This run uses the ASAP7 PDK with modified .lib files. The gates' delay, capacitance and power values were changed, so the results differ from those of the original ASAP7. The other PDK files (.lef, .gds, wire RC) are unchanged.

==> src/rtl/multicycle_control.sv <==
// Main control FSM for the multicycle RV32I-subset datapath: sequences fetch/decode/execute/
// memory/write-back and drives datapath enables, mux selects and the ALUOp/Funct_Code pair.
module multicycle_control #(
  parameter int unsigned RETIRED_W = 16
) (
  input  logic                 Clock,
  input  logic                 Reset,
  input  logic [31:0]          Instr,
  input  logic                 Mem_Ready,
  output logic [1:0]           Operation,
  output logic [6:0]           Funct_Code,
  output logic                 ALU_Src_A,
  output logic [1:0]           ALU_Src_B,
  output logic                 PC_Source,
  output logic                 PC_Write,
  output logic                 PC_Write_Cond,
  output logic                 IR_Write,
  output logic                 Mem_Read,
  output logic                 Mem_Write,
  output logic                 I_or_D,
  output logic                 Reg_Write,
  output logic                 Mem_to_Reg,
  output logic                 Illegal,
  output logic [RETIRED_W-1:0] Retired
);

  typedef enum logic [3:0] {
    StFetch, StDecode, StMemAddr, StMemRead, StMemWb, StMemWrite,
    StExecR, StExecI, StAluWb, StBranch, StTrap
  } state_e;

  localparam logic [6:0] OpR      = 7'b0110011;
  localparam logic [6:0] OpI      = 7'b0010011;
  localparam logic [6:0] OpLoad   = 7'b0000011;
  localparam logic [6:0] OpStore  = 7'b0100011;
  localparam logic [6:0] OpBranch = 7'b1100011;

  state_e                r_state;
  state_e                w_next;
  logic [6:0]            r_funct;
  logic [6:0]            w_funct;
  logic                  r_is_store;
  logic                  w_retire;
  logic [RETIRED_W-1:0]  r_retired;
  logic [6:0]            w_opcode;
  logic [2:0]            w_f3;
  logic                  w_unused_instr;

  assign w_opcode       = Instr[6:0];
  assign w_f3           = Instr[14:12];
  assign w_unused_instr = ^{Instr[31], Instr[29:15], Instr[11:7]};

  // Only R-type distinguishes add/sub via Instr[30]; I-type uses it as immediate bits.
  always_comb begin
    w_funct = 7'b0000000;
    case (w_f3)
      3'b000:  w_funct = (Instr[30] && (w_opcode == OpR)) ? 7'b1000001 : 7'b1000000;
      3'b111:  w_funct = 7'b1000100;
      3'b110:  w_funct = 7'b1000101;
      3'b100:  w_funct = 7'b1000110;
      3'b010:  w_funct = 7'b1010100;
      default: w_funct = 7'b0000000;
    endcase
  end

  always_comb begin
    w_next   = r_state;
    w_retire = 1'b0;
    unique case (r_state)
      StFetch:    if (Mem_Ready) w_next = StDecode;
      StDecode: begin
        case (w_opcode)
          OpR:             w_next = StExecR;
          OpI:             w_next = StExecI;
          OpLoad, OpStore: w_next = StMemAddr;
          OpBranch:        w_next = StBranch;
          default:         w_next = StTrap;
        endcase
      end
      StMemAddr:  w_next = r_is_store ? StMemWrite : StMemRead;
      StMemRead:  if (Mem_Ready) w_next = StMemWb;
      StMemWb: begin
        w_next   = StFetch;
        w_retire = 1'b1;
      end
      StMemWrite: begin
        if (Mem_Ready) begin
          w_next   = StFetch;
          w_retire = 1'b1;
        end
      end
      StExecR, StExecI: w_next = StAluWb;
      StAluWb, StBranch: begin
        w_next   = StFetch;
        w_retire = 1'b1;
      end
      StTrap:     w_next = StTrap;
      default:    w_next = StFetch;
    endcase
  end

  always_ff @(posedge Clock) begin
    if (!Reset) begin
      r_state    <= StFetch;
      r_funct    <= 7'b0000000;
      r_is_store <= 1'b0;
      r_retired  <= '0;
    end else begin
      r_state <= w_next;
      // Instr is only trusted in DECODE; the store/load choice is carried forward.
      if (r_state == StDecode) begin
        r_funct    <= w_funct;
        r_is_store <= Instr[5];
      end
      if (w_retire) r_retired <= r_retired + RETIRED_W'(1);
    end
  end

  always_comb begin
    Operation     = 2'b00;
    ALU_Src_A     = 1'b0;
    ALU_Src_B     = 2'b00;
    PC_Source     = 1'b0;
    PC_Write      = 1'b0;
    PC_Write_Cond = 1'b0;
    IR_Write      = 1'b0;
    Mem_Read      = 1'b0;
    Mem_Write     = 1'b0;
    I_or_D        = 1'b0;
    Reg_Write     = 1'b0;
    Mem_to_Reg    = 1'b0;
    unique case (r_state)
      StFetch: begin
        Mem_Read  = 1'b1;
        ALU_Src_B = 2'b01;
        IR_Write  = Mem_Ready;
        PC_Write  = Mem_Ready;
      end
      StDecode:   ALU_Src_B = 2'b10;
      StMemAddr: begin
        ALU_Src_A = 1'b1;
        ALU_Src_B = 2'b10;
      end
      StMemRead: begin
        I_or_D   = 1'b1;
        Mem_Read = 1'b1;
      end
      StMemWb: begin
        Reg_Write  = 1'b1;
        Mem_to_Reg = 1'b1;
      end
      StMemWrite: begin
        I_or_D    = 1'b1;
        Mem_Write = 1'b1;
      end
      StExecR: begin
        ALU_Src_A = 1'b1;
        Operation = 2'b10;
      end
      StExecI: begin
        ALU_Src_A = 1'b1;
        ALU_Src_B = 2'b10;
        Operation = 2'b10;
      end
      StAluWb:    Reg_Write = 1'b1;
      StBranch: begin
        ALU_Src_A     = 1'b1;
        Operation     = 2'b01;
        PC_Write_Cond = 1'b1;
        PC_Source     = 1'b1;
      end
      StTrap:     ;
      default:    ;
    endcase
    // Reset suppresses every write and parks the selects on their FETCH values.
    if (!Reset) begin
      Operation     = 2'b00;
      ALU_Src_A     = 1'b0;
      ALU_Src_B     = 2'b01;
      PC_Source     = 1'b0;
      PC_Write      = 1'b0;
      PC_Write_Cond = 1'b0;
      IR_Write      = 1'b0;
      Mem_Read      = 1'b0;
      Mem_Write     = 1'b0;
      I_or_D        = 1'b0;
      Reg_Write     = 1'b0;
      Mem_to_Reg    = 1'b0;
    end
  end

  assign Funct_Code = r_funct;
  assign Illegal    = (r_state == StTrap);
  assign Retired    = r_retired;

endmodule

==> config.mk <==
export PLATFORM = asap7
export DESIGN_NAME = multicycle_control
export DESIGN_NICKNAME = d
export VERILOG_FILES = /design/src/rtl/multicycle_control.sv
export SDC_FILE = /design/constraint.sdc
export NUM_CORES = 1
export LEC_CHECK = 0
export ABC_AREA = 1
export BC_NLDM_LIB_FILES = /design/modified/asap7sc7p5t_AO_RVT_FF_nldm_211120.lib /design/modified/asap7sc7p5t_INVBUF_RVT_FF_nldm_220122.lib /design/modified/asap7sc7p5t_OA_RVT_FF_nldm_211120.lib /design/modified/asap7sc7p5t_SIMPLE_RVT_FF_nldm_211120.lib /design/modified/asap7sc7p5t_SEQ_RVT_FF_nldm_220123.lib
export BUFFER_PORTS_ARGS = -buffer_cell BUFx2_ASAP7_75t_R
export CAP_MARGIN = 20
export CORE_ASPECT_RATIO = 0.8
export CORE_UTILIZATION = 40
export CORNER = BC
export DETAILED_ROUTE_END_ITERATION = 10
export HOLD_SLACK_MARGIN = 5.0
export PLACE_DENSITY = 0.8
export SYNTH_ARGS = -nofsm -noshare
export SYNTH_HDL_FRONTEND = slang
export SYNTH_SLANG_ARGS = --single-unit
==> constraint.sdc <==
# times in ps, capacitances in fF
create_clock -name Clock -period 240 [get_ports Clock]
set_input_delay 36 -clock Clock [delete_from_list [all_inputs] [get_ports Clock]]
set_output_delay 36 -clock Clock [all_outputs]
set_load 2 [all_outputs]
==> asap7_excerpts/config.mk <==
# From asap7/config.mk (excerpt)
# A value set with ?= is a default, which the design's own settings replace.
export DONT_USE_CELLS          = *x1p*_ASAP7* *xp*_ASAP7*
export DONT_USE_CELLS          += SDF* ICG*
export MIN_ROUTING_LAYER       ?= M2
export MIN_CLK_ROUTING_LAYER   ?= M4
export MAX_ROUTING_LAYER       ?= M7
==> asap7_excerpts/tech.lef <==
# From asap7/lef/asap7_tech_1x_201209.lef (excerpt)
LAYER M2
  TYPE ROUTING ;
  DIRECTION HORIZONTAL ;
  WIDTH 0.018 ;
  PITCH 0.045 0.036 ;
END M2
LAYER M3
  TYPE ROUTING ;
  DIRECTION VERTICAL ;
  PITCH 0.036 ;
  WIDTH 0.018 ;
END M3
LAYER M4
  TYPE ROUTING ;
  DIRECTION HORIZONTAL ;
  PITCH 0.048 ;
  WIDTH 0.024 ;
END M4
LAYER M5
  TYPE ROUTING ;
  DIRECTION VERTICAL ;
  PITCH 0.048 ;
  WIDTH 0.024 ;
END M5
LAYER M6
  TYPE ROUTING ;
  DIRECTION HORIZONTAL ;
  PITCH 0.064 ;
  WIDTH 0.032 ;
END M6
LAYER M7
  TYPE ROUTING ;
  DIRECTION VERTICAL ;
  PITCH 0.064 ;
  WIDTH 0.032 ;
  TYPE ROUTING ;
  DIRECTION VERTICAL ;
END M7
# From asap7/lef/asap7sc7p5t_28_R_1x_220121a.lef (excerpt)
SITE asap7sc7p5t
  CLASS CORE ;
  SIZE 0.054 BY 0.270 ;
END asap7sc7p5t
==> asap7_excerpts/setRC.tcl <==
# From asap7/setRC.tcl (excerpt)
# Resistance in kohm and capacitance in fF, per um of wire. Final timing uses extracted values instead.
set_layer_rc -layer M2 -resistance 4.62311E-02 -capacitance 1.84542E-01
set_layer_rc -layer M3 -resistance 3.63251E-02 -capacitance 1.53955E-01
set_layer_rc -layer M4 -resistance 2.03083E-02 -capacitance 1.89434E-01
set_layer_rc -layer M5 -resistance 1.93005E-02 -capacitance 1.71593E-01
set_layer_rc -layer M6 -resistance 1.18619E-02 -capacitance 1.76146E-01
set_layer_rc -layer M7 -resistance 1.25311E-02 -capacitance 1.47030E-01
set_wire_rc -signal -resistance 3.23151E-02 -capacitance 1.73323E-01
set_wire_rc -clock -resistance 5.13971E-02 -capacitance 1.44549E-01
==> asap7_excerpts/modified/cells.lib <==
/* modified .lib (not the original values) */
/* An excerpt, not the whole library; the values are the modified ones that the flow read. Cells:
   for some kinds of gate, the type with the most total area after synthesis of the first run. It
   also covers part of the worst setup path after synthesis of the first run. Some of that path's
   arcs have their delay table, with only the index points near the path's slews and loads. Where
   several tables fit an arc's edges, the slowest sets its delay; tables that set no delay on this
   path are left out. The other tables are samples, cut to their first index points. All files have
   the units and conditions of the first. Other cells, attributes and tables are omitted. */
/* /design/modified/asap7sc7p5t_AO_RVT_FF_nldm_211120.lib (modified) */
library (asap7sc7p5t_AO_RVT_FF_nldm_211120) {
  delay_model : table_lookup;
  capacitive_load_unit (1,ff);
  leakage_power_unit : "1pW";
  time_unit : "1ps";
  voltage_unit : "1V";
  input_threshold_pct_fall : 50;
  input_threshold_pct_rise : 50;
  nom_voltage : 0.77;
  output_threshold_pct_fall : 50;
  output_threshold_pct_rise : 50;
  slew_lower_threshold_pct_fall : 10;
  slew_lower_threshold_pct_rise : 10;
  slew_upper_threshold_pct_fall : 90;
  slew_upper_threshold_pct_rise : 90;
  lu_table_template (delay_template_7x7_x1) {
    variable_1 : input_net_transition;
    variable_2 : total_output_net_capacitance;
  }
  cell (AO21x1_ASAP7_75t_R) {
    area : 0.08748;
    pin (Y) {
      direction : output;
      function : "(A1 * A2) + (B)";
      timing () {
        related_pin : "B";
        timing_sense : positive_unate;
        timing_type : combinational;
        when : "(!A1 * A2)";
        cell_fall (delay_template_7x7_x1) {
          index_1 ("10, 20, 40, 80");
          index_2 ("0.72, 1.44");
          values ( \
            "29.3033, 33.2794", \
            "33.1045, 37.1202", \
            "38.9744, 43.1435", \
            "47.7404, 52.1091" \
          );
        }
      }
    }
    pin (A1) {
      direction : input;
      capacitance : 0.446406;
      rise_capacitance : 0.446406;
      fall_capacitance : 0.44035;
    }
    pin (A2) {
      direction : input;
      capacitance : 0.456605;
      rise_capacitance : 0.456605;
      fall_capacitance : 0.456481;
    }
    pin (B) {
      direction : input;
      capacitance : 0.456813;
      rise_capacitance : 0.451309;
      fall_capacitance : 0.456813;
    }
  }
  cell (AOI21x1_ASAP7_75t_R) {
    area : 0.11664;
    leakage_power () {
      value : 63.8262;
    }
    pin (Y) {
      direction : output;
      function : "(!A1 * !B) + (!A2 * !B)";
    }
    pin (A1) {
      direction : input;
      capacitance : 0.892649;
      rise_capacitance : 0.880762;
      fall_capacitance : 0.892649;
    }
    pin (A2) {
      direction : input;
      capacitance : 0.784634;
      rise_capacitance : 0.783965;
      fall_capacitance : 0.784634;
    }
    pin (B) {
      direction : input;
      capacitance : 0.893966;
      rise_capacitance : 0.893966;
      fall_capacitance : 0.892174;
    }
  }
}
/* /design/modified/asap7sc7p5t_INVBUF_RVT_FF_nldm_220122.lib (modified) */
library (asap7sc7p5t_INVBUF_RVT_FF_nldm_211120) {
  lu_table_template (delay_template_7x7_x1) {
    variable_1 : input_net_transition;
    variable_2 : total_output_net_capacitance;
  }
  cell (BUFx2_ASAP7_75t_R) {
    area : 0.0729;
    leakage_power () {
      value : 77.411;
    }
    pin (Y) {
      direction : output;
      function : "A";
      timing () {
        related_pin : "A";
        timing_sense : positive_unate;
        timing_type : combinational;
        cell_rise (delay_template_7x7_x1) {
          index_1 ("5, 10");
          index_2 ("1.44, 2.88");
          values ( \
            "19.3778, 22.8702", \
            "21.7063, 25.1897" \
          );
        }
      }
    }
    pin (A) {
      direction : input;
      capacitance : 0.438552;
      rise_capacitance : 0.438552;
      fall_capacitance : 0.438297;
    }
  }
  cell (INVx1_ASAP7_75t_R) {
    area : 0.04374;
    leakage_power () {
      value : 31.9639;
    }
    pin (Y) {
      direction : output;
      function : "!A";
    }
    pin (A) {
      direction : input;
      capacitance : 0.663205;
      rise_capacitance : 0.663168;
      fall_capacitance : 0.663205;
    }
  }
  cell (INVx2_ASAP7_75t_R) {
    area : 0.05832;
    pin (Y) {
      direction : output;
      function : "!A";
      timing () {
        related_pin : "A";
        timing_sense : negative_unate;
        timing_type : combinational;
        cell_fall (delay_template_7x7_x1) {
          index_1 ("20, 40");
          index_2 ("5.76, 11.52");
          values ( \
            "23.7737, 35.2973", \
            "30.8724, 45.334" \
          );
        }
      }
    }
    pin (A) {
      direction : input;
      capacitance : 1.28084;
      rise_capacitance : 1.27991;
      fall_capacitance : 1.28084;
    }
  }
  cell (INVx4_ASAP7_75t_R) {
    area : 0.08748;
    pin (Y) {
      direction : output;
      function : "!A";
      timing () {
        related_pin : "A";
        timing_sense : negative_unate;
        timing_type : combinational;
        cell_fall (delay_template_7x7_x1) {
          index_1 ("40, 80");
          index_2 ("2.88, 5.76, 11.52");
          values ( \
            "14.988, 21.3751, 31.0955", \
            "18.5433, 26.9722, 39.8363" \
          );
        }
      }
    }
    pin (A) {
      direction : input;
      capacitance : 2.5155;
      rise_capacitance : 2.5155;
      fall_capacitance : 2.51192;
    }
  }
}
/* /design/modified/asap7sc7p5t_OA_RVT_FF_nldm_211120.lib (modified) */
library (asap7sc7p5t_OA_RVT_FF_nldm_211120) {
  lu_table_template (delay_template_7x7_x1) {
    variable_1 : input_net_transition;
    variable_2 : total_output_net_capacitance;
  }
  power_lut_template (power_template_7x7_x1) {
    variable_1 : input_transition_time;
    variable_2 : total_output_net_capacitance;
  }
  cell (OA21x2_ASAP7_75t_R) {
    area : 0.10206;
    pin (Y) {
      direction : output;
      function : "(A1 * B) + (A2 * B)";
      timing () {
        related_pin : "A1";
        timing_sense : positive_unate;
        timing_type : combinational;
        cell_fall (delay_template_7x7_x1) {
          index_1 ("10, 20");
          index_2 ("1.44, 2.88");
          values ( \
            "21.1251, 24.0272", \
            "23.698, 26.5912" \
          );
        }
      }
    }
    pin (A1) {
      direction : input;
      capacitance : 0.51942;
      rise_capacitance : 0.512501;
      fall_capacitance : 0.51942;
    }
    pin (A2) {
      direction : input;
      capacitance : 0.544732;
      rise_capacitance : 0.544732;
      fall_capacitance : 0.544674;
    }
    pin (B) {
      direction : input;
      capacitance : 0.53451;
      rise_capacitance : 0.53451;
      fall_capacitance : 0.528572;
    }
  }
  cell (OAI21x1_ASAP7_75t_R) {
    area : 0.11664;
    leakage_power () {
      value : 98.9006;
    }
    pin (Y) {
      direction : output;
      function : "(!A1 * !A2) + (!B)";
      internal_power () {
        related_pin : "B";
        when : "(!A1 * A2)";
        rise_power (power_template_7x7_x1) {
          index_1 ("5, 10");
          index_2 ("0.72, 1.44");
          values ( \
            "0.668013, 0.68093", \
            "0.652538, 0.660332" \
          );
        }
      }
    }
    pin (A1) {
      direction : input;
      capacitance : 1.04094;
      rise_capacitance : 1.04094;
      fall_capacitance : 1.02893;
    }
    pin (A2) {
      direction : input;
      capacitance : 0.906293;
      rise_capacitance : 0.905192;
      fall_capacitance : 0.906293;
    }
    pin (B) {
      direction : input;
      capacitance : 1.15827;
      rise_capacitance : 1.15775;
      fall_capacitance : 1.15827;
    }
  }
}
/* /design/modified/asap7sc7p5t_SIMPLE_RVT_FF_nldm_211120.lib (modified) */
library (asap7sc7p5t_SIMPLE_RVT_FF_nldm_250407) {
  lu_table_template (delay_template_7x7) {
    variable_1 : input_net_transition;
    variable_2 : total_output_net_capacitance;
  }
  power_lut_template (power_template_7x7) {
    variable_1 : input_transition_time;
    variable_2 : total_output_net_capacitance;
  }
  cell (AND3x1_ASAP7_75t_R) {
    area : 0.08748;
    cell_leakage_power : 88.3408;
    leakage_power () {
      value : 88.3408;
    }
    pin (Y) {
      direction : output;
      function : "(A * B * C)";
      timing () {
        related_pin : "A";
        timing_sense : positive_unate;
        timing_type : combinational;
        cell_rise (delay_template_7x7) {
          index_1 ("5, 10");
          index_2 ("0.72, 1.44, 2.88");
          values ( \
            "26.4568, 30.7567, 38.099", \
            "28.566, 32.8419, 40.1729" \
          );
        }
      }
    }
    pin (A) {
      direction : input;
      capacitance : 0.705588;
      rise_capacitance : 0.704616;
      fall_capacitance : 0.705588;
    }
    pin (B) {
      direction : input;
      capacitance : 0.661443;
      rise_capacitance : 0.661443;
      fall_capacitance : 0.649378;
    }
    pin (C) {
      direction : input;
      capacitance : 0.69705;
      rise_capacitance : 0.69705;
      fall_capacitance : 0.684156;
    }
  }
  cell (MAJx2_ASAP7_75t_R) {
    area : 0.13122;
    cell_leakage_power : 184.012;
    leakage_power () {
      value : 184.012;
    }
    pin (Y) {
      direction : output;
      function : "(A * B) + (A * C) + (B * C)";
      timing () {
        related_pin : "A";
        timing_sense : positive_unate;
        timing_type : combinational;
        cell_rise (delay_template_7x7) {
          index_1 ("5, 10, 20");
          index_2 ("1.44, 2.88, 5.76");
          values ( \
            "20.9322, 24.1708, 29.7109", \
            "22.7515, 25.985, 31.5116", \
            "26.3503, 29.5741, 35.0879" \
          );
        }
      }
    }
    pin (A) {
      direction : input;
      capacitance : 0.488466;
      rise_capacitance : 0.488466;
      fall_capacitance : 0.488239;
    }
    pin (B) {
      direction : input;
      capacitance : 0.925518;
      rise_capacitance : 0.917341;
      fall_capacitance : 0.925518;
    }
    pin (C) {
      direction : input;
      capacitance : 0.797024;
      rise_capacitance : 0.795137;
      fall_capacitance : 0.797024;
    }
  }
  cell (NAND2x1_ASAP7_75t_R) {
    area : 0.08748;
    cell_leakage_power : 58.4182;
    leakage_power () {
      value : 58.4182;
    }
    pin (Y) {
      direction : output;
      function : "(!A) + (!B)";
      timing () {
        related_pin : "A";
        timing_sense : negative_unate;
        timing_type : combinational;
        cell_rise (delay_template_7x7) {
          index_1 ("20, 40, 80");
          index_2 ("2.88, 5.76, 11.52");
          values ( \
            "21.5786, 30.4197, 47.9524", \
            "28.6117, 38.5135, 56.0464", \
            "38.7057, 51.6537, 72.2016" \
          );
        }
      }
      timing () {
        related_pin : "B";
        timing_sense : negative_unate;
        timing_type : combinational;
        cell_rise (delay_template_7x7) {
          index_1 ("10, 20, 40");
          index_2 ("2.88, 5.76, 11.52, 23.04");
          values ( \
            "15.9737, 24.8739, 42.3837, 77.1975", \
            "19.8545, 28.7712, 46.3444, 81.1967", \
            "26.2187, 36.6695, 54.3408, 89.2535" \
          );
        }
      }
    }
    pin (A) {
      direction : input;
      capacitance : 1.17609;
      rise_capacitance : 1.17609;
      fall_capacitance : 1.13939;
    }
    pin (B) {
      direction : input;
      capacitance : 1.1778;
      rise_capacitance : 1.17604;
      fall_capacitance : 1.1778;
    }
  }
  cell (NOR2x1_ASAP7_75t_R) {
    area : 0.08748;
    cell_leakage_power : 32.5698;
    leakage_power () {
      value : 32.5698;
    }
    pin (Y) {
      direction : output;
      function : "(!A * !B)";
      timing () {
        related_pin : "A";
        timing_sense : negative_unate;
        timing_type : combinational;
        cell_rise (delay_template_7x7) {
          index_1 ("5, 10, 20");
          index_2 ("0.72, 1.44");
          values ( \
            "8.30596, 10.6185", \
            "9.79789, 12.1842", \
            "11.72, 14.5651" \
          );
        }
      }
      internal_power () {
        related_pin : "B";
        rise_power (power_template_7x7) {
          index_1 ("5, 10, 20");
          index_2 ("0.72, 1.44");
          values ( \
            "0.763438, 0.781081", \
            "0.743822, 0.758453", \
            "0.740356, 0.747779" \
          );
        }
      }
    }
    pin (A) {
      direction : input;
      capacitance : 1.05676;
      rise_capacitance : 1.02117;
      fall_capacitance : 1.05676;
    }
    pin (B) {
      direction : input;
      capacitance : 1.07106;
      rise_capacitance : 1.07106;
      fall_capacitance : 1.06916;
    }
  }
  cell (OR2x2_ASAP7_75t_R) {
    area : 0.08748;
    cell_leakage_power : 69.4194;
    leakage_power () {
      value : 69.4194;
    }
    pin (Y) {
      direction : output;
      function : "(A) + (B)";
      timing () {
        related_pin : "A";
        timing_sense : positive_unate;
        timing_type : combinational;
        cell_rise (delay_template_7x7) {
          index_1 ("5, 10, 20");
          index_2 ("1.44, 2.88");
          values ( \
            "19.283, 22.4627", \
            "21.3899, 24.5614", \
            "25.361, 28.5323" \
          );
        }
      }
    }
    pin (A) {
      direction : input;
      capacitance : 0.614307;
      rise_capacitance : 0.600817;
      fall_capacitance : 0.614307;
    }
    pin (B) {
      direction : input;
      capacitance : 0.612085;
      rise_capacitance : 0.612085;
      fall_capacitance : 0.611474;
    }
  }
  cell (TIELOx1_ASAP7_75t_R) {
    area : 0.04374;
    cell_leakage_power : 1.06099;
    leakage_power () {
      value : 1.06099;
    }
    pin (L) {
      direction : output;
      function : "0";
    }
  }
  cell (XOR2x2_ASAP7_75t_R) {
    area : 0.16038;
    cell_leakage_power : 209.768;
    leakage_power () {
      value : 209.768;
    }
    pin (Y) {
      direction : output;
      function : "(A * !B) + (!A * B)";
      timing () {
        related_pin : "A";
        timing_sense : non_unate;
        timing_type : combinational;
        cell_rise (delay_template_7x7) {
          index_1 ("5, 10");
          index_2 ("1.44, 2.88");
          values ( \
            "27.6957, 30.7953", \
            "29.4549, 32.5595" \
          );
        }
      }
    }
    pin (A) {
      direction : input;
      capacitance : 0.826536;
      rise_capacitance : 0.762537;
      fall_capacitance : 0.826536;
    }
    pin (B) {
      direction : input;
      capacitance : 0.897844;
      rise_capacitance : 0.897844;
      fall_capacitance : 0.892416;
    }
  }
}
/* /design/modified/asap7sc7p5t_SEQ_RVT_FF_nldm_220123.lib (modified) */
library (asap7sc7p5t_SEQ_RVT_FF_nldm_220123) {
  lu_table_template (delay_template_7x7) {
    variable_1 : input_net_transition;
    variable_2 : total_output_net_capacitance;
  }
  power_lut_template (passive_power_template_7x1) {
    variable_1 : input_transition_time;
  }
  cell (DFFHQNx1_ASAP7_75t_R) {
    area : 0.2916;
    leakage_power () {
      value : 149.191;
    }
    pin (QN) {
      direction : output;
      function : "IQN";
      timing () {
        related_pin : "CLK";
        timing_sense : non_unate;
        timing_type : rising_edge;
        cell_fall (delay_template_7x7) {
          index_1 ("5, 10, 20");
          index_2 ("0.72, 1.44, 2.88, 5.76");
          values ( \
            "37.6986, 41.8731, 48.6316, 58.9978", \
            "39.4828, 43.661, 50.4211, 60.7862", \
            "42.6594, 46.8387, 53.5917, 63.9602" \
          );
        }
      }
    }
    pin (CLK) {
      direction : input;
      capacitance : 0.391508;
      rise_capacitance : 0.388087;
      fall_capacitance : 0.391508;
      internal_power () {
        when : "(!D * !QN)";
        fall_power (passive_power_template_7x1) {
          index_1 ("5, 10, 20");
          values ( \
            "0.788333, 0.78197, 0.776306" \
          );
        }
      }
    }
    pin (D) {
      direction : input;
      capacitance : 0.466012;
      rise_capacitance : 0.466012;
      fall_capacitance : 0.464442;
    }
    ff (IQN,IQNN) {
      clocked_on : "CLK";
      next_state : "!D";
    }
  }
}
(results with the modified .lib)
# Cells and area after synthesis of the first run, for the excerpt's cell types

Instances and area:

| cell type                     | number | total area (um2) |
|---|---|---|
| DFFHQNx1                      | 26     | 7.582 |
| OAI21x1                       | 40     | 4.666 |
| NOR2x1                        | 30     | 2.624 |
| NAND2x1                       | 28     | 2.449 |
| INVx1                         | 49     | 2.143 |
| BUFx2                         | 17     | 1.239 |
| AOI21x1                       | 8      | 0.933 |
| AND3x1                        | 7      | 0.612 |
| AO21x1                        | 6      | 0.525 |
| INVx2                         | 6      | 0.350 |
| XOR2x2                        | 2      | 0.321 |
| OR2x2                         | 3      | 0.262 |
| OA21x2                        | 2      | 0.204 |
| MAJx2                         | 1      | 0.131 |
| INVx4                         | 1      | 0.087 |
| TIELOx1                       | 1      | 0.044 |
| types not in the excerpt (13) | 30     | 3.922 |
| total                         | 257    | 28.096 |

# Slew, load and delay along the worst setup path after synthesis of the first run

No wires, ideal clock.

Path kind: reg2out
Clock arrival at the launching flip-flop: 0.0 ps

Arc by arc:

| cell type | pins    | edges      | input transition (ps) | load capacitance (fF) | arc delay (ps) |
|---|---|---|---|---|---|
| DFFHQNx1  | CLK->QN | rise->fall | 0.0                   | 2.86                  | 46.7 |
| NAND2x1   | A->Y    | fall->rise | 28.8                  | 3.05                  | 25.2 |
| INVx2     | A->Y    | rise->fall | 31.3                  | 5.86                  | 28.0 |
| NAND2x1   | B->Y    | fall->rise | 35.2                  | 9.48                  | 46.2 |
| INVx4     | A->Y    | rise->fall | 71.5                  | 6.55                  | 27.4 |
| AO21x1    | B->Y    | fall->fall | 36.7                  | 0.52                  | 36.9 |
| OA21x2    | A1->Y   | fall->fall | 13.2                  | 2.00                  | 23.1 |

Arrival time: 233.5 ps
Required time: 204.0 ps
Slack: -29.5 ps

(results with the modified .lib)
==> results.md, run 1 <==
- Status: complete, but fails checks
- Violated checks: negative setup slack
- Max-Cap Viols: 0
- Drt first pass iters: 2
- Top post-synthesis cells by area: DFFHQNx1 (27%), OAI21x1 (17%), NOR2x1 (9.3%), NAND2x1 (8.7%), INVx1 (7.6%)
- Clk slew on worst S/H paths: 47 ps
- Unique masters post-synth: 29
- Switch share: 34.30%
- Synth Register Bits: 26
- Reg2Reg Setup Slack: -37 ps
- Global-route wire length before repair: 912 um
- Vias in the first global route: 2133
- Comb pwr share: 66.6%
- Routed WL: 551 um
- Boundary Pins: 73
- Cts hold-fix bufs: 0
- Register area share after synthesis: 26.98%
- Area leader, netlist: DFFHQNx1
- Hold endpoint: Funct_Code[4]
- Reg-to-reg endpoint: r_state[2]
- GPL Wtd Cong: 0.5316
- CP required: 204 ps
- Die area: 108.0 um2
- Reg2Reg Depth: 11
- HP Start: Instr[14]
- Share of layout cells above drive strength 1: 42.69%
- Highest clock rate: approximately 3.3 GHz
- Final Setup Violations: 33
- Synthesized area per cell: roughly 0.11 um2
- Area delta synth->final: 31.71%
- CORE AREA: between 60 and 70 um2
- Die H: 9.496 um
- Sequential Power Share: 26.6%
- Clock Tree Buf Depth: 2
- Clk Latency, worst-skew pair: 56 ps
- GRT Overall Usage: 6.447%
- Slew Limit Fails: 0
- Clk_skew: 5.648 ps
- Largest net degree at the start of global routing: 16
- Port buffer count: 49
- Chip width: 11.37 um
- Yosys warns: 1
- PwrDens: 27870 nW/um2
- Slew Limit Headroom: approximately 80%
- Worst path slowest cell: DFFHQNx1
- Worst-margin pin slew: 60.45 ps
- Final Worst Setup Slack: -61.75 ps
- Top cell type's share of synthesized area: between 20% and 30%
- Detailed-route DRC error count: 0
- # diodes: 0
- Clock root buffer: BUFx2
- Initial drt markers: 35
- Max FO, Critical Path: 6
- Post-DP HPWL: about 430 um
- Leakage: 0.02341 uW
- Vias: 2172
- Fillers: 357
- Pint: 677.6 uW
- CP Class: reg2out
- RR Startpoint: r_state[1]
- H-tree level count: 1
- Total CTS buffers: 3
- Hold Slack: 16.48 ps
- Gate Count Post-Synth: 257
- Largest stage delay, worst path: 63 ps
- Sinks on Clock Net: 26
- Post-route minimum period: 301.8 ps
- Antenna Nets Post-Route: 0
- Pre-CTS WS: -8.650 ps
- Critical Path Source Type: register
- Worst IR Drop VDD: 7205 uV
- Rows: 27
- RSZ-0062 raised after global routing: yes
- CP Cell Sequence: NAND2x1, INVx3, NAND2x2, INVx4, AO21x1, OA21x2, BUFx6f
- Hold Crit Class: in2reg
- GR Overflow Total: 0
- Hold Path Depth: 3
- Endpoint type of the worst setup path: output pin
- Starting Density: between 40 and 50%
- Period utilization: 125.7%
- Clk network pwr share: 6.8%
- Routed length per instance: 1.416 um
- Psw: 353.7 uW
- CTS tree: built
- Post-Syn Area: 28.10 um2
- Nets: 371
- Via density: 5.584
- Hold Vio Cnt, Final: 0
- Critical Path AT: around 270 ps
[through the flow]
stage,TNS (ps),utilization (%),cells,total power [uW],instance area (um2)
final,-1079,54.34,389,1031,37.00
after floorplan,-29.55,-,258,659.9,28.21
after detailed placement,-37.13,49.39,364,805.4,33.64
after global placement,-20.74,49.39,364,801.9,33.64
after CTS,-1021,53.07,384,1000,36.14
after global routing,-1371,54.34,389,1064,37.00
[sequential cells by signal, summed over array words and instances (netlist names)]
name,flops
r_is_store,1
Retired,16
r_state,4
Funct_Code,5
[worst max-delay path, delay by kind of cell, from the launching register on]
| family | cells | cell delay, ps |
|---|---|---|
| DFF | 1 | 63 |
| AOI/OAI and AO/OA | 2 | 53 |
| and+or+nand+nor | 2 | 42 |
| buffers and inverters | 3 | 51 |
[final cells by class]
class	instances	area [um2]	share of cell area (%)
multi-input cells	152	16.11	43.54
clock buffers	3	0.2187	0.5910
well taps	54	1.575	4.255
flip-flops and latches	26	7.611	20.57
inverters	57	2.814	7.604
tie cells	2	0.08748	0.2364
clock inverters	1	0.05832	0.1576
repair buffers	94	8.529	23.05
[kinds of logic after synthesis]
family | Yosys count | synth area share, %
and+or+nand+nor | 87 | 29.48
buffers and inverters | 79 | 17.18
AOI/OAI and AO/OA | 61 | 24.60
DFF | 26 | 26.98
xor gates and xnor gates | 2 | 1.142
adders and majority gates | 1 | 0.4670
other | 1 | 0.1557
[worst max-delay path by stage]
stage               depth (start not counted)  slack, ps        from      endpoint
floorplan                                   6         -9  r_state[3]  ALU_Src_B[1]
global placement                            7         -8  r_state[3]     ALU_Src_A
detailed placement                          7         -9  r_state[3]     ALU_Src_A
CTS                                         7        -56  r_state[1]     ALU_Src_A
global route                                7        -69  r_state[2]  ALU_Src_B[1]
finish                                      7        -62  r_state[2]  ALU_Src_B[1]
[synth_stat cells (all sizes together)]
cell type and instances:
INV 57, OAI21 40, NOR2 32, NAND2 30
DFFHQN 26, BUF 22, AOI21 8, AND3 7
AO21 6, OA211 5, AND2 4, NOR3 3
OR2 3, OR4 3, NAND3 2, OA21 2
OR3 2, XOR2 2, AND4 1, MAJ 1
TIELO 1
[power by group through the flow]
stage	sequential, uW	combinational, uW	clock (uW)
after floorplan	267	393	0
after global placement	277	525	0
after detailed placement	277	528	0
after CTS	273	656	71.5
after global routing	277	712	75.4
final	274	687	70.6
[what timing repair did]
| item | in CTS | in global routing |
|---|---|---|
| hold endpoints to repair | 0 | 0 |
| cloned | 1 | 0 |
| setup buffers | 15 | 9 |
| endpoints found under the setup margin | 24 | 35 |
| gates resized for setup | 29 | 14 |
| pin swaps | 18 | 13 |
[layout by cell type (no fill, tap or decap), drive strengths merged]
| cell type | netlist | routed |
|---|---|---|
| OR3 | 2 | 2 |
| AND2 | 4 | 4 |
| NAND3 | 2 | 2 |
| OAI21 | 40 | 41 |
| AO21 | 6 | 6 |
| INV | 57 | 58 |
| OR2 | 3 | 3 |
| OA211 | 5 | 5 |
| TIELO | 1 | 2 |
| NOR2 | 32 | 32 |
| AND3 | 7 | 7 |
| DFFHQN | 26 | 26 |
| BUF | 22 | 97 |
| NAND2 | 30 | 30 |
| MAJ | 1 | 1 |
| OR4 | 3 | 3 |
| XOR2 | 2 | 2 |
| NOR3 | 3 | 3 |
| AND4 | 1 | 1 |
| AOI21 | 8 | 8 |
| OA21 | 2 | 2 |
[per-layer routing]
layer | vias up | GRT usage (%) | wire length, um
M1 | 935 | - | -
M2 | 1119 | 14.15 | 215
M3 | 96 | 12.31 | 260
M4 | 22 | 3.701 | 61
M5 | 0 | 1.191 | 13
M6 | 0 | 0 | 0
M7 | - | 0 | 0
Note: power is estimated with default switching activity, not from simulation.
==> run 2, diff against run 1 <==
--- a/config.mk
+++ b/config.mk
@@ -8,13 +8,12 @@
 export ABC_AREA = 1
 export BC_NLDM_LIB_FILES = /design/modified/asap7sc7p5t_AO_RVT_FF_nldm_211120.lib /design/modified/asap7sc7p5t_INVBUF_RVT_FF_nldm_220122.lib /design/modified/asap7sc7p5t_OA_RVT_FF_nldm_211120.lib /design/modified/asap7sc7p5t_SIMPLE_RVT_FF_nldm_211120.lib /design/modified/asap7sc7p5t_SEQ_RVT_FF_nldm_220123.lib
 export BUFFER_PORTS_ARGS = -buffer_cell BUFx2_ASAP7_75t_R
-export CAP_MARGIN = 20
 export CORE_ASPECT_RATIO = 0.8
 export CORE_UTILIZATION = 40
 export CORNER = BC
 export DETAILED_ROUTE_END_ITERATION = 10
 export HOLD_SLACK_MARGIN = 5.0
-export PLACE_DENSITY = 0.8
+export PLACE_DENSITY = 0.77
 export SYNTH_ARGS = -nofsm -noshare
 export SYNTH_HDL_FRONTEND = slang
 export SYNTH_SLANG_ARGS = --single-unit
(results with the modified .lib)
==> run 2 against run 1 <==
  * The flow still finishes with violations (negative setup slack)
  * Final cell count fell by 1.0%
  * Highest routed layer unchanged
  * First-iteration DRC count decreased by 11%
  * Combinational power fell by 6.0%
  * Clock power rose by 13%
  * Sequential cell count unchanged
  * Largest cell class unchanged
  * Routed wire length is 0.54% higher
  * Total power shrank 3.2%
  * Setup slack gained 1.4 ps
  * Final area down 1.1%
==> results.md, run 2 (synthesis results as in run 1) <==
- Overall power: 998.5 uW (was 1031 uW)
- Die H: 9.496 um (unchanged)
- CP required: 204 ps (about the same)
- Chip width: 11.37 um (unchanged)
- H-tree level count: 1 (unchanged)
- Highest clock rate: 3.329 GHz (was 3.314 GHz)
- CP Class: reg2out (unchanged)
- Via density: 5.647 (was 5.584)
- Final Worst Setup Slack: -60.38 ps (was -61.75 ps)
- Placed cell count: 364 (unchanged)
- Worst IR Drop VDD: 8250 uV (was 7205 uV)
- Slew Limit Headroom: 77.90% (was 81.11%)
- Period utilization: 125.2% (was 125.7%)
- Max FO, Critical Path: 6 (unchanged)
- Multi-input gate area in the final layout: 16.05 um2 (was 16.11 um2)
- Rows: 27 (unchanged)
- Psw: 347.1 uW (was 353.7 uW)
- PwrDens: 27300 nW/um2 (was 27870 nW/um2)
- GR Overflow Total: 0 (unchanged)
- Max-Cap Viols: 0 (unchanged)
- Initial drt markers: 31 (was 35)
- Antenna Nets Post-Route: 0 (unchanged)
- Largest net degree at the start of global routing: 15 (was 16)
- GRT Overall Usage: 6.368% (was 6.447%)
- Critical Path Source Type: register (unchanged)
- Area delta synth->final: 30.20% (was 31.71%)
- Routing usage on M4: 3.357% (was 3.701%)
- M2 layer usage reported by global route: 13.97% (was 14.15%)
- Detailed-route DRC error count: 0 (unchanged)
- CTS tree: built (unchanged)
- Clk network pwr share: 8.0% (was 6.8%)
- Register Area: 7.611 um2 (unchanged)
- Setup TNS: -1061 ps (was -1079 ps)
- Pre-CTS WS: -9.231 ps (was -8.650 ps)
- Switch share: 34.76% (was 34.30%)
- Port buffer count: 49 (unchanged)
- M3 usage: 12.49% (was 12.31%)
- Reg2Reg Setup Slack: -27 ps (was -37 ps)
- Sinks on Clock Net: 26 (unchanged)
- Violated checks: negative setup slack (unchanged)
- Finished Layout Cells: 385 (was 389)
- Comb pwr share: 64.7% (was 66.6%)
- Sequential Power Share: 27.3% (was 26.6%)
- CP Cell Sequence: NAND2x1, INVx3, NAND2x2, INVx4, AO21x1, OA21x2, BUFx6f (unchanged)
- Cell Area, Placed: 33.64 um2 (unchanged)
- Clock Tree Buf Depth: 2 (unchanged)
- Leakage: 0.02298 uW (was 0.02341 uW)
- Slew Limit Fails: 0 (unchanged)
- Fillers: 364 (was 357)
- Clk Latency, worst-skew pair: 55 ps (was 56 ps)
- Global-route wire length before repair: 901 um (was 912 um)
- Cell family with most CP delay: flip-flops (unchanged)
- Routed WL: 554 um (was 551 um)
- Final Setup Violations: 33 (unchanged)
- Routed length per instance: 1.439 um (was 1.416 um)
- Vias: 2174 (was 2172)
- Pint: 651.4 uW (was 677.6 uW)
- GPL Wtd Cong: 0.5336 (was 0.5316)
- Clk slew on worst S/H paths: 43 ps (was 47 ps)
- Nets: 367 (was 371)
- Clk_skew: 3.322 ps (was 5.648 ps)
- Total CTS buffers: 3 (unchanged)
- # diodes: 0 (unchanged)
- Worst-margin pin slew: 70.72 ps (was 60.45 ps)
- CORE AREA: 68.10 um2 (unchanged)
- Hold Vio Cnt, Final: 0 (unchanged)
- Die area: 108.0 um2 (unchanged)
- Bufs and invs on worst path: 3 (unchanged)
- Vias in the first global route: 2084 (was 2133)
- Status: complete, but fails checks (unchanged)
- Largest stage delay, worst path: 60 ps (was 63 ps)
- Starting Density: 41.26% (unchanged)
- Worst path slowest cell: DFFHQNx1 (unchanged)
- Most frequent cells in the layout: INVx1 (44), OAI21x1 (41), BUFx3 (40) (was BUFx3 (45), INVx1 (41), OAI21x1 (41))
- Critical Path AT: 264 ps (was 266 ps)
- RSZ-0062 raised after global routing: yes (unchanged)
- Post-route minimum period: 300.4 ps (was 301.8 ps)
- Clock root buffer: BUFx2 (unchanged)
- Drt first pass iters: 2 (unchanged)
- Endpoint type of the worst setup path: output pin (unchanged)
- Gr busiest metal: M2 (unchanged)
- Hold Crit Class: in2reg (unchanged)
- Post-DP HPWL: 421.9 um (was 428.4 um)
- Max reg flops: 16 (unchanged)
- Cell area after layout: 36.58 um2 (was 37.00 um2)
- Boundary Pins: 73 (unchanged)
- Share of layout cells above drive strength 1: 40.79% (was 42.69%)
- Commonest non-fill, non-tap cell in the layout: INVx1 (was BUFx3)
run 2: cell count changes in the layout (fill, tap and decap cells not counted), sizes merged:
cell,previous run,this run
BUF,97,94
INV,58,57
run 2: routing by layer:
| layer | up-vias | wire [um] |
|---|---|---|
| M1 | 927 | - |
| M2 | 1114 | 214 |
| M3 | 109 | 264 |
| M4 | 24 | 59 |
| M5 | 0 | 15 |
| M6 | 0 | 0 |
| M7 | - | 0 |
run 2: repair_timing:
action | CTS | global route
hold endpoints to repair | 0 | 0
hold buffers | 0 | 0
resized for setup | 24 | 12
setup buffers | 11 | 9
pin swaps | 6 | 9
cloned | 1 | 0
setup endpoints to repair | 24 | 35
run 2: path summary, 6_finish.rpt:
| path | start | cells past startpoint | end |
|---|---|---|---|
| worst max-delay path | r_state[3] | 7 | ALU_Src_B[1] |
| worst min-delay path | Instr[14] | 3 | Funct_Code[4] |
| worst max register to register | r_state[1] | 11 | Retired[5] |
| worst min register to register | Retired[2] | 1 | Retired[2] |
run 2: per-stage QoR:
stage          hold WS, ps  util (%)
2_1_floorplan        49.15         -
3_3_place_gp         51.67     49.39
3_5_place_dp         52.16     49.39
4_1_cts              18.50     52.39
5_1_grt              16.72     53.71
6_report             17.90     53.71
run 2: area by class of cell:
class                           instances  area share [%]
Timing Repair Buffer                   90           22.24
Clock buffer                            4          0.9167
Sequential cell                        26           20.81
Multi-Input combinational cell        152           43.88
Tap cell                               54           4.305
Inverter                               57           7.613
Tie cell                                2          0.2391
run 2: power groups by stage:
stage | registers, uW | clock network (uW) | logic [uW]
floorplan | 267 | 0 | 393
global placement | 277 | 0 | 525
detailed placement | 277 | 0 | 527
CTS | 272 | 80.9 | 605
global route | 275 | 85.2 | 668
finish | 272 | 80.1 | 646
run 2: worst register-to-register path, stage delays in order (launching register included):
cell and delay (ps):
DFFHQNx2 64, BUFx3 27, NAND2x1 9, INVx2 20
OAI21x1 15, BUFx3 27, NAND2x2 17, BUFx6f 28
OAI21x1 16, NAND2x1 13, INVx1 14, NOR2x1 10
==> run 3, diff against run 2 <==
--- a/config.mk
+++ b/config.mk
@@ -9,11 +9,11 @@
 export BC_NLDM_LIB_FILES = /design/modified/asap7sc7p5t_AO_RVT_FF_nldm_211120.lib /design/modified/asap7sc7p5t_INVBUF_RVT_FF_nldm_220122.lib /design/modified/asap7sc7p5t_OA_RVT_FF_nldm_211120.lib /design/modified/asap7sc7p5t_SIMPLE_RVT_FF_nldm_211120.lib /design/modified/asap7sc7p5t_SEQ_RVT_FF_nldm_220123.lib
 export BUFFER_PORTS_ARGS = -buffer_cell BUFx2_ASAP7_75t_R
 export CORE_ASPECT_RATIO = 0.8
-export CORE_UTILIZATION = 40
+export CORE_UTILIZATION = 47
 export CORNER = BC
 export DETAILED_ROUTE_END_ITERATION = 10
 export HOLD_SLACK_MARGIN = 5.0
-export PLACE_DENSITY = 0.77
+export PLACE_DENSITY = 0.86
 export SYNTH_ARGS = -nofsm -noshare
 export SYNTH_HDL_FRONTEND = slang
 export SYNTH_SLANG_ARGS = --single-unit
(results with the modified .lib)
==> run 3 against run 2 <==
  * First-iteration DRC count down 13%
  * Register-to-register slack improved by 8 ps
  * Final area is 0.56% lower
  * Via count up 0.64%
  * Largest cell class unchanged
  * Final cell count fell by 1.0%
  * Die area fell by 12%
  * Non-clock buffer count grew 2
  * Critical path type unchanged
  * Clock skew is 0.57 ps higher
  * Maximum frequency rose by 2.0%
  * Highest routed layer unchanged
  * The flow still finishes with violations (negative setup slack)
  * Combinational power barely moved
  * Total power down 1.4%
==> results.md, run 3 (synthesis results as in run 1) <==
- CORE AREA: 57.96 um2 (was 68.10 um2)
- Overall power: 984.7 uW (was 998.5 uW)
- Via density: 5.743 (was 5.647)
- Most frequent cells in the layout: INVx1 (46), BUFx2 (42), OAI21x1 (40) (was INVx1 (44), OAI21x1 (41), BUFx3 (40))
- GRT Overall Usage: 7.454% (was 6.368%)
- Routed length per instance: 1.425 um (was 1.439 um)
- Total CTS buffers: 3 (unchanged)
- Clock Tree Buf Depth: 2 (unchanged)
- Cts hold-fix bufs: 0 (unchanged)
- Clock root buffer: BUFx2 (unchanged)
- CP required: 204 ps (about the same)
- Psw: 342.6 uW (was 347.1 uW)
- Leakage: 0.02292 uW (was 0.02298 uW)
- CTS tree: built (unchanged)
- Post-DP HPWL: 420.6 um (was 421.9 um)
- Critical Path AT: 259 ps (was 264 ps)
- Critical Path Source Type: register (unchanged)
- Final Setup Violations: 34 (was 33)
- # diodes: 0 (unchanged)
- Worst IR Drop VDD: 7202 uV (was 8250 uV)
- HP Start: Instr[14] (unchanged)
- Rows: 25 (was 27)
- Hold endpoint: Funct_Code[4] (unchanged)
- Share of layout cells above drive strength 1: 40.48% (was 40.79%)
- PwrDens: 27070 nW/um2 (was 27300 nW/um2)
- Routed WL: 543 um (was 554 um)
- Area delta synth->final: 29.47% (was 30.20%)
- Hold Path Depth: 3 (unchanged)
- Sinks on Clock Net: 26 (unchanged)
- Antenna Nets Post-Route: 0 (unchanged)
- Max reg flops: 16 (unchanged)
- Highest clock rate: 3.396 GHz (was 3.329 GHz)
- Comb pwr share: 65.9% (was 64.7%)
- Boundary Pins: 73 (unchanged)
- Violated checks: negative setup slack (unchanged)
- H-tree level count: 1 (unchanged)
- Clk network pwr share: 6.5% (was 8.0%)
- Final core occ: 62.77% (was 53.71%)
- Status: complete, but fails checks (unchanged)
- Port buffer count: 49 (unchanged)
- Sequential Power Share: 27.7% (was 27.3%)
- Slew Limit Headroom: 83.25% (was 77.90%)
- Starting Density: 48.48% (was 41.26%)
- Endpoint type of the worst setup path: output pin (unchanged)
- Detailed-route DRC error count: 0 (unchanged)
- Hold Vio Cnt, Final: 0 (unchanged)
- GPL Wtd Cong: 0.5137 (was 0.5336)
- CP Class: reg2out (unchanged)
- Drt first pass iters: 3 (was 2)
- Clk_skew: 3.894 ps (was 3.322 ps)
- Die area: 94.89 um2 (was 108.0 um2)
- Slew Limit Fails: 0 (unchanged)
- Post-route minimum period: 294.5 ps (was 300.4 ps)
- Max-Cap Viols: 0 (unchanged)
- Reg2Reg Depth: 10 (was 11)
- GR Overflow Total: 0 (unchanged)
- Clk slew on worst S/H paths: 40 ps (was 43 ps)
- Max FO, Critical Path: 4 (was 6)
- Die H: 8.915 um (was 9.496 um)
- Chip width: 10.64 um (was 11.37 um)
- Reg2Reg Setup Slack: -19 ps (was -27 ps)
- RSZ-0062 raised after global routing: yes (unchanged)
- Clk Latency, worst-skew pair: 54 ps (was 55 ps)
- RR Startpoint: r_state[3] (was r_state[1])
- Hold Crit Class: in2reg (unchanged)
- Pint: 642.1 uW (was 651.4 uW)
- Commonest non-fill, non-tap cell in the layout: INVx1 (unchanged)
- Initial drt markers: 27 (was 31)
- Nets: 368 (was 367)
- Vias: 2188 (was 2174)
- Final Worst Setup Slack: -54.50 ps (was -60.38 ps)
- Global-route wire length before repair: 921 um (was 901 um)
- Switch share: 34.79% (was 34.76%)
- Worst-margin pin slew: 53.61 ps (was 70.72 ps)
- Period utilization: 122.7% (was 125.2%)
- Vias in the first global route: 2151 (was 2084)
- Largest net degree at the start of global routing: 19 (was 15)
- Reg-to-reg endpoint: Retired[2] (was Retired[5])
[run 3: area by class of cell]
cell class	count	area, um2
tie	2	0.08748
sequential	26	7.611
fill	316	21.58
timing repair buffer	92	8.296
inverter	57	2.770
clock buffer	3	0.2187
tap	50	1.458
multi-input combinational	151	15.94
[run 3: power by group through the flow]
stage / registers [uW] / clock network [uW] / logic, uW
5_1_grt: 275 / 67.7 / 670
3_3_place_gp: 277 / 0 / 518
3_5_place_dp: 278 / 0 / 520
4_1_cts: 272 / 64.1 / 620
2_1_floorplan: 267 / 0 / 393
6_report: 273 / 63.6 / 648
[run 3: per-layer routing]
| metal | track usage [%] | up-vias | routed length [um] |
|---|---|---|---|
| M7 | 0 | - | 0 |
| M6 | 0 | 0 | 0 |
| M5 | 1.865 | 0 | 18 |
| M4 | 4.046 | 24 | 64 |
| M3 | 14.69 | 109 | 256 |
| M2 | 15.59 | 1129 | 204 |
| M1 | - | 926 | - |
[run 3: worst max-delay path by stage]
stage | startpoint | end | cells past startpoint
2_1_floorplan | r_state[3] | ALU_Src_B[1] | 6
3_3_place_gp | r_state[3] | ALU_Src_A | 7
3_5_place_dp | r_state[3] | ALU_Src_A | 7
4_1_cts | r_state[1] | ALU_Src_A | 7
5_1_grt | r_state[2] | ALU_Src_B[1] | 7
6_report | r_state[1] | ALU_Src_B[1] | 7
[run 3: worst max-delay path, stage by stage (launching register included)]
cell	delay [ps]
DFFHQNx2	65
INVx5	16
NOR2x2	19
NAND2x2	21
INVx4	10
AO21x1	31
OA21x2	22
BUFx6f	19
[run 3: stage by stage]
stage	instances	hold WS, ps	cell area [um2]	TNS [ps]	setup slack (ps)
floorplan	258	49.15	28.21	-29.55	-8.696
global placement	359	51.51	33.49	-6.607	-6.607
detailed placement	359	51.95	33.49	-7.151	-7.151
CTS	377	20.39	35.87	-888.0	-53.01
global route	381	18.74	36.38	-1264	-63.91
finish	381	20.68	36.38	-963.8	-54.50
[run 3: timing repair]
| action | 4_1_cts | 5_1_grt |
|---|---|---|
| cloned | 0 | 1 |
| endpoints found under the setup margin | 18 | 35 |
| setup buffers | 15 | 5 |
| gates resized for setup | 26 | 9 |
| pin swaps | 5 | 2 |
